<file path="config.mk">
export PLATFORM = ihp-sg13g2
export DESIGN_NAME = adjust_button_control
export DESIGN_NICKNAME = d
export VERILOG_FILES = /design/src/rtl/adjust_button_control.sv
export SDC_FILE = /design/constraint.sdc
export NUM_CORES = 1
export LEC_CHECK = 0
export BUFFER_PORTS_ARGS = -buffer_cell sg13g2_buf_2
export CAP_MARGIN = 20
export CORE_AREA = 20 20 111 114
export CTS_CLUSTER_SIZE = 4
export DETAILED_ROUTE_END_ITERATION = 10
export DIE_AREA = 0 0 131 134
export HOLD_SLACK_MARGIN = 0.03
export PLACE_DENSITY = 0.47
export SLEW_MARGIN = 10
export SYNTH_ARGS = -nofsm -noshare
export SYNTH_HDL_FRONTEND = slang
export SYNTH_SLANG_ARGS = --single-unit
</file>
<file path="constraint.sdc">
create_clock -name clk -period 1.2 [get_ports clk]
set_clock_uncertainty 0.2 [all_clocks]
set_input_delay 0.12 -clock clk [delete_from_list [all_inputs] [get_ports clk]]
set_output_delay 0.12 -clock clk [all_outputs]
set_load 0.01 [all_outputs]
</file>
<file path="src/rtl/adjust_button_control.sv">
// Clock-adjust front end: MODE/INC button sync + debounce, mode FSM, inactivity timeout.
// Optional field-blink output is built only when ADJUST_BLINK_EN is defined.
module adjust_button_control #(
  parameter int DEBOUNCE_CYCLES    = 16,
  parameter int IDLE_TIMEOUT_TICKS = 30
) (
  input  logic       clk,
  input  logic       rst_n,
  input  logic       btn_mode,
  input  logic       btn_inc,
  input  logic       tick,
  output logic [2:0] adjust_mode,
  output logic       adjust_increment,
  output logic       adjust_active,
  output logic       blink
);

  localparam int DBW = $clog2(DEBOUNCE_CYCLES + 1);
  localparam int TOW = $clog2(IDLE_TIMEOUT_TICKS + 1);
  localparam logic [DBW-1:0] DB_LAST = DBW'(DEBOUNCE_CYCLES - 1);
  localparam logic [TOW-1:0] TO_LOAD = TOW'(IDLE_TIMEOUT_TICKS);
  localparam logic [TOW-1:0] TO_ONE  = TOW'(1);

  typedef enum logic [2:0] {
    IDLE    = 3'b000,
    HOURS   = 3'b100,
    MINUTES = 3'b010,
    SECONDS = 3'b001
  } state_t;

  // Bit 0 carries MODE, bit 1 carries INC throughout.
  logic [1:0]          sync1, sync2;
  logic [1:0]          db, db_q;
  logic [1:0][DBW-1:0] db_cnt;
  logic [TOW-1:0]      to_cnt;
  state_t              state, state_n;

  logic mode_press, any_edge, reload, expire;

  always_ff @(posedge clk or negedge rst_n) begin
    if (!rst_n) begin
      sync1  <= '0;
      sync2  <= '0;
      db     <= '0;
      db_q   <= '0;
      db_cnt <= '0;
    end else begin
      sync1 <= {btn_inc, btn_mode};
      sync2 <= sync1;
      db_q  <= db;
      // The level flips on the edge where the mismatch count would reach DEBOUNCE_CYCLES.
      for (int unsigned b = 0; b < 2; b++) begin
        if (sync2[b] == db[b]) begin
          db_cnt[b] <= '0;
        end else if (db_cnt[b] == DB_LAST) begin
          db[b]     <= ~db[b];
          db_cnt[b] <= '0;
        end else begin
          db_cnt[b] <= db_cnt[b] + 1'b1;
        end
      end
    end
  end

  assign mode_press = db[0] & ~db_q[0];
  assign any_edge   = |(db ^ db_q);
  assign reload     = any_edge | db[1] | (state == IDLE);
  assign expire     = tick & ~reload & (to_cnt == TO_ONE);

  always_ff @(posedge clk or negedge rst_n) begin
    if (!rst_n) begin
      to_cnt <= TO_LOAD;
    end else if (reload) begin
      to_cnt <= TO_LOAD;
    end else if (tick && (to_cnt != '0)) begin
      to_cnt <= to_cnt - 1'b1;
    end
  end

  always_ff @(posedge clk or negedge rst_n) begin
    if (!rst_n) state <= IDLE;
    else        state <= state_n;
  end

  always_comb begin
    state_n = state;
    if (mode_press) begin
      case (state)
        IDLE:    state_n = HOURS;
        HOURS:   state_n = MINUTES;
        MINUTES: state_n = SECONDS;
        SECONDS: state_n = IDLE;
        default: state_n = IDLE;
      endcase
    end else if (expire) begin
      state_n = IDLE;
    end
  end

  assign adjust_mode      = state;
  assign adjust_active    = |state;
  assign adjust_increment = db[1] & (state != IDLE);

`ifdef ADJUST_BLINK_EN
  logic blink_q;

  always_ff @(posedge clk or negedge rst_n) begin
    if (!rst_n) begin
      blink_q <= 1'b0;
    end else if ((state_n != state) || (state_n == IDLE)) begin
      blink_q <= 1'b0;
    end else if (tick && !db[1]) begin
      blink_q <= ~blink_q;
    end
  end

  // Held INC overrides the phase so the field stays lit while incrementing.
  assign blink = (state != IDLE) & (db[1] | blink_q);
`else
  assign blink = 1'b0;
`endif

endmodule
</file>
# Yosys cells after proc, flatten, opt, wreduce, memory -nomap -nowiden

Index checks and enable logic that the tools add are counted.

Reduce and logical (&&, ||, !) cells: 10
Bitwise logic cells: 13
$add $sub $neg: 3
Multiplexer cells: 9
Equality and inequality tests: 7

Operator list:

| operator              | number |
|---|---|
| $mux W5               | 6 |
| $add A5 B1 Y5 const B | 2 |
| $eq A5 B4 Y1 const B  | 2 |
| $pmux W3 S3           | 1 |
| $mux W3               | 2 |
| $not A1 Y1            | 6 |
| $eq A5 B1 Y1 const B  | 1 |
| $reduce_bool A5 Y1    | 1 |
| $sub A5 B1 Y5 const B | 1 |
| $and A1 B1 Y1         | 4 |
| $reduce_and A2 Y1     | 2 |
| $reduce_bool A2 Y1    | 2 |
| $eq A3 B2 Y1 const B  | 1 |
| $eq A3 B3 Y1 const B  | 1 |
| $logic_not A3 Y1      | 1 |
| $reduce_bool A3 Y1    | 1 |
| $reduce_or A3 Y1      | 1 |
| $eq A1 B1 Y1          | 2 |
| $or A1 B1 Y1          | 2 |
| $reduce_or A2 Y1      | 1 |
| $xor A2 B2 Y2         | 1 |
| $logic_and A1 B1 Y1   | 1 |

Register bits: 26
Bits of input ports: 5
Output and inout bits: 6

# Logic depth before layout (Yosys ltp)

Gate-level depths: netlist of the first run.

Depth in word-level cells: 9
Depth in mapped cells: 3
Depth with buffers taken out: 3

# Worst setup path after synthesis of the first run

Ideal clock, no wire load.

Kind: reg-to-reg
Start: register state[0], in the netlist adjust_mode[0]
End: register to_cnt[1]
Path slack: 243 ps
Cell stages (with the launch flop): 4
Period minus slack after synthesis: 957 ps
Required time: 869 ps
Data arrival time: 626 ps
Cell sequence: dfrbpq_1 -> or3_2 -> nand3b_1 -> nor3_1

Longest elaborated chain between the ends: 3

Ends and longest elaborated chain:

| what                                          | line | text |
|---|---|---|
| start, declared                               | 36   | `state_t state, state_n;` |
| start signal, assigned                        | 82   | `else state <= state_n;` |
| $logic_not A3 Y1 (*)                          | 67   | `assign reload = any_edge \| db[1] \| (state == IDLE);` |
| $or A1 B1 Y1 (*)                              | 67   |  |
| $mux W5 or $reduce_bool A2 Y1 (tied branches) | n/a  |  |
| end signal, assigned                          | 76   | `to_cnt <= to_cnt - 1'b1;` |
| end, declared                                 | 35   | `logic [TOW-1:0] to_cnt;` |

Mark *: on every way between the ends. The rest lies on a longest branch, timed or not.
A chain may end at the register's enable or synchronous reset.

# Final worst setup path of the first run

Start: register state[0], in the netlist adjust_mode[0]
End: output adjust_increment

Longest elaborated chain between the ends: 2

Ends and longest elaborated chain:

| what               | line | text |
|---|---|---|
| $reduce_bool A3 Y1 | 102  | `assign adjust_increment = db[1] & (state != IDLE);` |
| $and A1 B1 Y1      | 102  |  |
| end, declared      | 13   | `output logic adjust_increment,` |

No other way between the ends.

==> results of run 1 <==
==> worst max-delay path, stage by stage (launching register included) <==
cell and delay [ns]:
dfrbpq_1 0.21, or3_2 0.22, and2_1 0.10, buf_2 0.08
==> synthesized netlist by cell type <==
cell type   n  area share
nor3_1      3       0.014
o21ai_1     2      0.0090
xnor2_1     5       0.036
inv_1       3      0.0081
or2_1       1      0.0045
nand4_1     4       0.022
tielo       1      0.0036
nor2_1     12       0.043
nor2b_2     1      0.0063
nor2b_1     4       0.018
and3_1      1      0.0063
buf_1       1      0.0036
xor2_1      4       0.029
mux2_2      1      0.0099
or4_1       2       0.014
or3_2       1      0.0072
nand3_1     3       0.014
nand2_1     6       0.022
dfrbpq_1   26        0.63
a21oi_1     5       0.023
and4_1      2       0.014
nand3b_1    1      0.0063
nor4_2      1       0.011
and2_1      4       0.018
mux2_1      2       0.018
nand2b_1    1      0.0045
==> sequential cells by signal (all words and copies together) (netlist names) <==
signal / flops
to_cnt: 5
db_q: 2
sync2: 2
db_cnt: 10
sync1: 2
adjust_mode: 3
db: 2
==> area by class of cell <==
cell class,instances,share of cell area
tie,1,0.003155
timing repair buffer,20,0.09464
clock buffer,5,0.03155
clock inverter,2,0.004732
sequential,26,0.5536
multi-input combinational,66,0.3052
inverter,3,0.007098
==> metal layers <==
| metal | part of all wire | up-vias | wire length, µm | track usage |
|---|---|---|---|---|
| Metal1 | - | 402 | - | - |
| Metal2 | 0.54 | 315 | 1427 | 0.05136 |
| Metal3 | 0.46 | 5 | 1210 | 0.03775 |
| Metal4 | 0.0038 | 0 | 10 | 0 |
| Metal5 | 0 | - | 0 | 0 |
==> logic make-up (layout without fill, tap and decap cells) <==
kind of cell,Yosys count,after routing
AO/OA/AOI/OAI,7,7
other,1,1
flip-flops,26,26
buffers and inverters,4,30
AND/OR/NAND/NOR,47,47
multiplexers,3,3
XOR/XNOR,9,9
==> stage by stage <==
| stage | utilization | total power, µW | std cells |
|---|---|---|---|
| floorplan | - | 1635 | 97 |
| global placement | 0.2575 | 1744 | 110 |
| detailed placement | 0.2575 | 1760 | 110 |
| CTS | 0.2795 | 2114 | 123 |
| global route | 0.2795 | 2185 | 123 |
| finish | 0.2795 | 2092 | 123 |
==> final timing paths <==
path	startpoint	end	slack, ns	depth (start not counted)
max in group asynchronous	rst_n	to_cnt[1]	0.23	3
max reg2reg	to_cnt[3]	adjust_mode[0]	0.11	3
max	adjust_mode[0]	adjust_increment	0.08	3
min reg2reg	db_cnt[4]	db_cnt[4]	0.08	1
min in group asynchronous	rst_n	sync1[1]	0.31	2
min	db_cnt[4]	db_cnt[4]	0.08	1
==> power groups by stage <==
| stage | logic, µW | clock network (µW) | registers [µW] |
|---|---|---|---|
| 2_1_floorplan | 161 | 0 | 1470 |
| 3_3_place_gp | 262 | 0 | 1480 |
| 3_5_place_dp | 270 | 0 | 1490 |
| 4_1_cts | 284 | 357 | 1470 |
| 5_1_grt | 312 | 385 | 1490 |
| 6_report | 278 | 338 | 1470 |
==> impl_metrics.csv, run 1 <==
group,metric,value,unit
status,status,"finished clean",
timing,finalSetupViolCount,0,
floorplan,tap_cells,0,
critical_path,cp-start-kind,"flop",
layout,regArea,1274,µm²
timing,slew_viol_final,0,
power,p_int,1666,µW
floorplan,rows,24,
synth,synth_compound_area_frac,0.03165,
layout,synthToLayoutAreaGrowth,14.65,%
layout,diodes,0,
clock_tree,root_buffer,"buf_4",
floorplan,core_area,8230,µm²
clock_tree,cts-htree-levels,2,
layout,multiInputGateArea,702.2,µm²
synth,ys_types,26,
floorplan,die_y,134,µm
synth,yosys_warnings,1,
place,dpl_cell_area,2119,µm²
synth,synth_comb_area_leader,"simple AND/OR/NAND/NOR gates",
place,dp_slack,0.1381,ns
routing,num_vias,722,
clock_tree,hold_buffers,6,
timing,drv_fanout,0,
global_routing,antenna_found_initial,0,
timing,period_minus_slack,1.125,ns
place,portBuffers,9,
clock_tree,numCtsBuffers,5,
floorplan,fp.dieW,131,µm
power,clkPwrFrac,0.162,
routing,drt_drc_violations_left,0,
timing,finalHoldViolations,0,
routing,via_per_inst,5.870,
timing,hold_slack,0.07747,ns
synth,synth_fp_nets,102,
critical_path,critPathMaxFanout,5,
global_routing,grt_pass1_vias,716,
power,power.leakage,0.3802,µW
place,gp_congestion,0.4730,
timing,fmax,888.9,MHz
clock_tree,clock_latency,0.19,ns
layout,drive_gt1_frac,0.1545,
place,dpl.hpwl,1932,µm
synth,yosys.area_share.simple,0.2251,
routing,drt_wl_total,2648,µm
timing,rsz0062_at_grt,"false",
layout,fill_cells,554,
timing,worst_pin_slew,0.2226,ns
power,powerDensity,909.1,nW/µm²
clock_tree,cts_max_path_buffers,2,
power,switchingPower,425.3,µW
synth,netlist_instances,97,
synth,yosys_register_bits,26,
clock_tree,clk_pin_slew,0.05,ns
layout,final_common_cell,"dfrbpq_1",
worst_hold_path,hold_path.class,"flop to flop",
critical_path,crit_path_end_kind,"output port",
critical_path,crit_type,"flop to output port",
global_routing,grt_use_total,0.02184,
global_routing,grt_start_max_net_pins,9,
clock_tree,cts_setup_buffers,0,
power,ir_drop,4.429,mV
run,max-cap-violations,0,
synth,synth_xor_area_frac,0.06510,
clock_tree,ctsResizeCount,0,
floorplan,die-area,17550,µm²
layout,nets,128,
routing,wl_per_cell,21.53,µm
critical_path,cp.required,0.88,ns
routing,drt_iter0_drc,33,
layout,final_cell_mix,"dfrbpq_1 (26), nor2_1 (12), buf_2 (10), nand2_1 (6), dlygate4sd3_1 (6)",
synth,netlist_area,2007,µm²
timing,fin_tns_setup,0,ns
global_routing,grt_overflow,0,
critical_path,crit_arrival,0.80,ns
clock_tree,clock-sinks,26,
layout,design_area,2301,µm²
synth,yosysSeqAreaShare,0.6347,
power,switching_share,0.2033,
power,p_comb_frac,0.133,
clock_tree,tritoncts,"done",
floorplan,initial_core_util,0.2438,
routing,ant_nets,0,
global_routing,grt_pass1_wl,4226,µm
timing,slew_headroom,0.9112,
timing,fin_crit_sh,0.9375,
power,seqPwrFrac,0.705,
synth,synth_area_per_cell,20.69,µm²
synth,muxShareOfSynthArea,0.02803,
floorplan,io_pins,11,
routing,drtPass1Iterations,2,
timing,setup_ws,0.07502,ns
Power figures use the tool's default switching activity.
==> run 2, diff against run 1 <==
Settings changed: CORE_AREA 20 20 111 114 to 20 20 85 151, DIE_AREA 0 0 131 134 to 0 0 105 171, GPL_ROUTABILITY_DRIVEN set to 0, GPL_TIMING_DRIVEN set to 1.
==> run 2 against run 1 <==
  * Clock power barely moved
  * Via count rose by 0.28%
  * Maximum frequency fell by 0.24%
  * Clock-buffer cell count did not move
  * Critical path depth did not move
  * Largest cell class unchanged
  * Highest routed layer unchanged
==> impl_metrics.csv, run 2 (synthesis results as in run 1) <==
group,metric,value,unit
clock_tree,numCtsBuffers,5,
global_routing,grt_use_total,0.02343,
floorplan,fp.dieW,105,µm
clock_tree,ctsResizeCount,0,
critical_path,cp.required,0.88,ns
global_routing,grt_util_metal3,0.03749,
timing,slew_viol_final,0,
critical_path,critPathMaxFanout,5,
timing,finalSetupViolCount,0,
routing,drt_drc_violations_left,0,
layout,diodes,0,
worst_hold_path,min_path_cells,0,
layout,synthToLayoutAreaGrowth,14.20,%
routing,drt_wl_total,2635,µm
critical_path,startpoint,"adjust_mode[0]",
floorplan,initial_core_util,0.2483,
routing,wl_per_cell,21.60,µm
clock_tree,tritoncts,"done",
layout,fin_util,0.2835,
floorplan,die-area,17960,µm²
critical_path,cp-start-kind,"flop",
status,status,"finished clean",
layout,drive_gt1_frac,0.1475,
place,portBuffers,9,
timing,slew_headroom,0.9147,
timing,fmax,886.8,MHz
power,ir_drop,4.465,mV
critical_path,rr_worst_depth,3,
routing,ant_nets,0,
routing,num_vias,724,
critical_path,crit_type,"flop to output port",
routing,drtPass1Iterations,4,
layout,largest_register_ffs,10,
critical_path,crit_path_end_kind,"output port",
timing,worst_pin_slew,0.2139,ns
global_routing,grt_overflow,0,
floorplan,tap_cells,0,
clock_tree,clock_latency,0.19,ns
layout,final_cell_mix,"dfrbpq_1 (26), nor2_1 (12), buf_2 (9), nand2_1 (6), dlygate4sd3_1 (6)",
floorplan,core_area,8083,µm²
floorplan,io_pins,11,
power,powerDensity,911.0,nW/µm²
timing,period_minus_slack,1.128,ns
layout,final_common_cell,"dfrbpq_1",
layout,nets,127,
clock_tree,root_buffer,"buf_4",
global_routing,grt_pass1_wl,4471,µm
critical_path,crit_arrival,0.81,ns
worst_hold_path,hold_start,"db[0]",
clock_tree,cts_setup_buffers,0,
routing,via_per_inst,5.934,
global_routing,antenna_found_initial,0,
worst_hold_path,hold_path.class,"flop to flop",
timing,drv_fanout,0,
floorplan,die_y,171,µm
power,p_total,2088,µW
critical_path,reg2reg_from,"to_cnt[3]",
timing,rsz0062_at_grt,"false",
clock_tree,cts_max_path_buffers,2,
clock_tree,cts-htree-levels,2,
layout,regMostFlops,"db_cnt",
layout,fill_cells,552,
global_routing,use_metal2,0.05890,
global_routing,grt_pass1_vias,753,
clock_tree,clock-sinks,26,
global_routing,grt.metal4_usage,0,
power,power.leakage,0.3694,µW
global_routing,grt-busiest-layer,"Metal2",
run,max-cap-violations,0,
clock_tree,clk_pin_slew,0.05,ns
timing,finalHoldViolations,0,
timing,fin_tns_setup,0,ns
place,dpl.hpwl,1933,µm
timing,fin_crit_sh,0.9397,
global_routing,grt_start_max_net_pins,9,
routing,drt_iter0_drc,34,
floorplan,rows,33,
[run 2: cell types whose count changed in the layout (fill, tap and decap cells not counted), sizes merged]
cell  previous run  this run
buf             19        18
[run 2: repair_timing]
item	CTS	global route
endpoints found under the hold margin	12	0
hold buffers	6	0
endpoints found under the setup margin	0	0
[run 2: critical path, cell delays in order (launching register included)]
cell and delay, ns:
dfrbpq_1 0.21, or3_2 0.22, and2_1 0.10, buf_2 0.08
[run 2: path summary, 6_finish.rpt]
check	end	slack, ns
worst min register to register	db_q[0]	0.07
worst max-delay path	adjust_increment	0.07
max in group asynchronous	db_cnt[1]	0.20
worst min-delay path	db_q[0]	0.07
min in group asynchronous	sync2[1]	0.31
worst max register to register	adjust_mode[2]	0.12
[run 2: per-layer routing]
layer,vias up,wire [µm],share of wire
Metal5,-,0,0
Metal4,0,11,0.0042
Metal3,5,1168,0.44
Metal2,317,1454,0.55
Metal1,402,-,-
[run 2: layout make-up]
class | instances | area [µm²] | area share
inverter | 3 | 16.33 | 0.007126
timing repair buffer | 19 | 208.7 | 0.09105
clock inverter | 2 | 10.89 | 0.004751
tie | 1 | 7.258 | 0.003167
clock buffer | 5 | 72.58 | 0.03167
multi-input combinational | 66 | 702.2 | 0.3064
sequential | 26 | 1274 | 0.5558
[run 2: through the flow]
step,hold slack (ns),setup WS [ns],cell area [µm²],std cells
after floorplan,-0.04777,0.2431,2007,97
after global placement,-0.01255,0.1442,2110,109
after detailed placement,-0.01578,0.1423,2110,109
after CTS,0.07965,0.05547,2292,122
after global routing,0.08681,0.02365,2292,122
final,0.07246,0.07233,2292,122
[run 2: power breakdown]
group          internal, µW  switching, µW  total, µW
combinational           137            141        278
sequential             1370            101       1470
clock                   159            180        339
total                  1670            422       2090
==> run 3, diff against run 2 <==
Settings changed: PLACE_DENSITY 0.47 to 0.48.
Clock period 1.2 ns to 1 ns, I/O delays scaled along.
==> run 3 against run 2 <==
  * The flow now finishes with violations (setup timing)
  * Sequential power rose by 16%
  * Clock power rose by 17%
  * Critical path type unchanged
  * First-iteration DRC count did not move
  * Largest power group unchanged
==> impl_metrics.csv, run 3 (synthesis results as in run 1) <==
group,metric,value,unit
status,status,"complete, but fails checks",
status,violations,"setup timing",
floorplan,fp.dieW,105,µm
clock_tree,root_buffer,"buf_4",
clock_tree,cts_max_path_buffers,2,
layout,regArea,1276,µm²
global_routing,grt_pass1_vias,822,
clock_tree,cts-htree-levels,2,
power,p_comb_frac,0.214,
layout,fill_cells,541,
critical_path,path_cells,"or3_2 -> and2_1 -> buf_2",
floorplan,initial_core_util,0.2483,
floorplan,tap_cells,0,
critical_path,cp-start-kind,"flop",
place,dpl.hpwl,2227,µm
place,portBuffers,9,
clock_tree,clock-sinks,26,
floorplan,io_pins,11,
clock_tree,clock_latency,0.19,ns
layout,regMostFlops,"db_cnt",
run,max-cap-violations,0,
routing,wl_per_cell,20.19,µm
power,seqPwrFrac,0.637,
critical_path,cp.required,0.70,ns
critical_path,cp_slowest_cell,"or3_2",
clock_tree,numCtsBuffers,5,
power,clkPwrFrac,0.149,
global_routing,grt_start_max_net_pins,9,
power,power.leakage,0.3587,µW
power,switching_share,0.2116,
clock_tree,clk_pin_slew,0.05,ns
routing,drt_wl_total,2907,µm
critical_path,cp.buffers_inverters,1,
layout,multiInputGateArea,733.0,µm²
routing,ant_nets,0,
timing,drv_fanout,0,
critical_path,crit_arrival,0.74,ns
layout,synthToLayoutAreaGrowth,24.41,%
critical_path,crit_path_end_kind,"output port",
timing,finalSetupViolCount,3,
global_routing,antenna_found_initial,0,
global_routing,grt_use_total,0.02450,
floorplan,rows,33,
timing,rsz0062_at_grt,"true",
power,powerDensity,1070,nW/µm²
routing,drt_drc_violations_left,0,
timing,fin_crit_sh,1.040,
critical_path,crit_type,"flop to output port",
timing,slew_headroom,0.9323,
critical_path,critPathMaxFanout,5,
timing,worst_pin_slew,0.1699,ns
routing,drtPass1Iterations,4,
timing,period_minus_slack,1.040,ns
timing,setup_ws,-0.03995,ns
power,ir_drop,5.775,mV
floorplan,die_y,171,µm
critical_path,slowest_delay,0.21,ns
power,p_total,2670,µW
layout,nets,149,
routing,num_vias,767,
critical_path,path_delay_family,"simple AND/OR/NAND/NOR gates",
routing,via_per_inst,5.326,
timing,fmax,961.6,MHz
worst_hold_path,hold_path.class,"input pin to flop",
global_routing,grt_pass1_wl,4780,µm
layout,drive_gt1_frac,0.1944,
global_routing,grt_overflow,0,
layout,diodes,0,
layout,final_cell_mix,"dfrbpq_1 (25), buf_1 (22), buf_2 (12), nor2_1 (11)",
layout,final_common_cell,"dfrbpq_1",
power,p_int,2105,µW
timing,finalHoldViolations,0,
floorplan,die-area,17960,µm²
clock_tree,tritoncts,"done",
routing,drt_iter0_drc,34,
layout,fin_util,0.3089,
timing,slew_viol_final,0,
power,switchingPower,565.0,µW
layout,largest_register_ffs,10,
floorplan,core_area,8083,µm²
==> run 3: cell types whose count changed in the layout (fill, tap and decap cells not counted), moves of 3 or more <==
cell and change:
buf_2 +3, buf_1 +18, nor3_2 +3, nor3_1 -3
==> run 3: per-layer routing <==
layer / part of all wire / wire (µm) / track usage / vias up
Metal1: - / - / - / 445
Metal2: 0.62 / 1803 / 0.06716 / 320
Metal3: 0.38 / 1093 / 0.03503 / 2
Metal4: 0.0034 / 10 / 0 / 0
Metal5: 0 / 0 / 0 / -
==> run 3: worst paths after layout <==
check / startpoint / endpoint / slack (ns) / cells after the start
max: adjust_mode[2] / adjust_increment / -0.04 / 3
min: tick / to_cnt[1] / 0.05 / 4
max reg2reg: adjust_mode[1] / to_cnt[2] / 0.01 / 5
min reg2reg: db_cnt[9] / db_cnt[9] / 0.08 / 1
max in group asynchronous: rst_n / db_cnt[8] / 0.08 / 3
min in group asynchronous: rst_n / sync1[0] / 0.31 / 2
==> run 3: metrics by stage <==
stage	hold WS (ns)	TNS, ns	instance area (µm²)	std cells	setup WS [ns]
global placement	-0.01103	0	2230	124	0.001945
floorplan	-0.06777	0	2007	97	0.04313
detailed placement	-0.01209	0	2230	124	0.005003
finish	0.04595	-0.06734	2497	144	-0.03995
CTS	-0.09635	-0.1052	2439	139	-0.05773
global route	0.05161	-0.3716	2497	144	-0.09295
==> run 3: repair_timing <==
item | in CTS | in global routing
hold buffers | 5 | 1
pin swaps | 2 | 10
resized for setup | 3 | 3
setup endpoints to repair | 2 | 13
setup buffers | 3 | 4
endpoints found under the hold margin | 12 | 4
==> run 3: area by class of cell <==
cell class / instances / area share
Clock buffer: 5 / 0.02907
Clock inverter: 2 / 0.004360
Inverter: 3 / 0.006541
Multi-Input combinational cell: 66 / 0.2936
Sequential cell: 26 / 0.5109
Tie cell: 1 / 0.002907
Timing Repair Buffer: 41 / 0.1526
==> run 3: power by group through the flow <==
stage | clock (µW) | combinational [µW] | sequential, µW
after detailed placement | 0 | 487 | 1720
after floorplan | 0 | 193 | 1770
after global routing | 458 | 636 | 1710
after global placement | 0 | 480 | 1710
after CTS | 421 | 545 | 1700
final | 398 | 571 | 1700
==> run 3: worst reg2reg max path, delay by kind of cell (launching register included) <==
kind / cells / stage delay, ns
AND/OR/NAND/NOR: 3 / 0.29
flip-flops: 1 / 0.19
buffers and inverters: 2 / 0.18
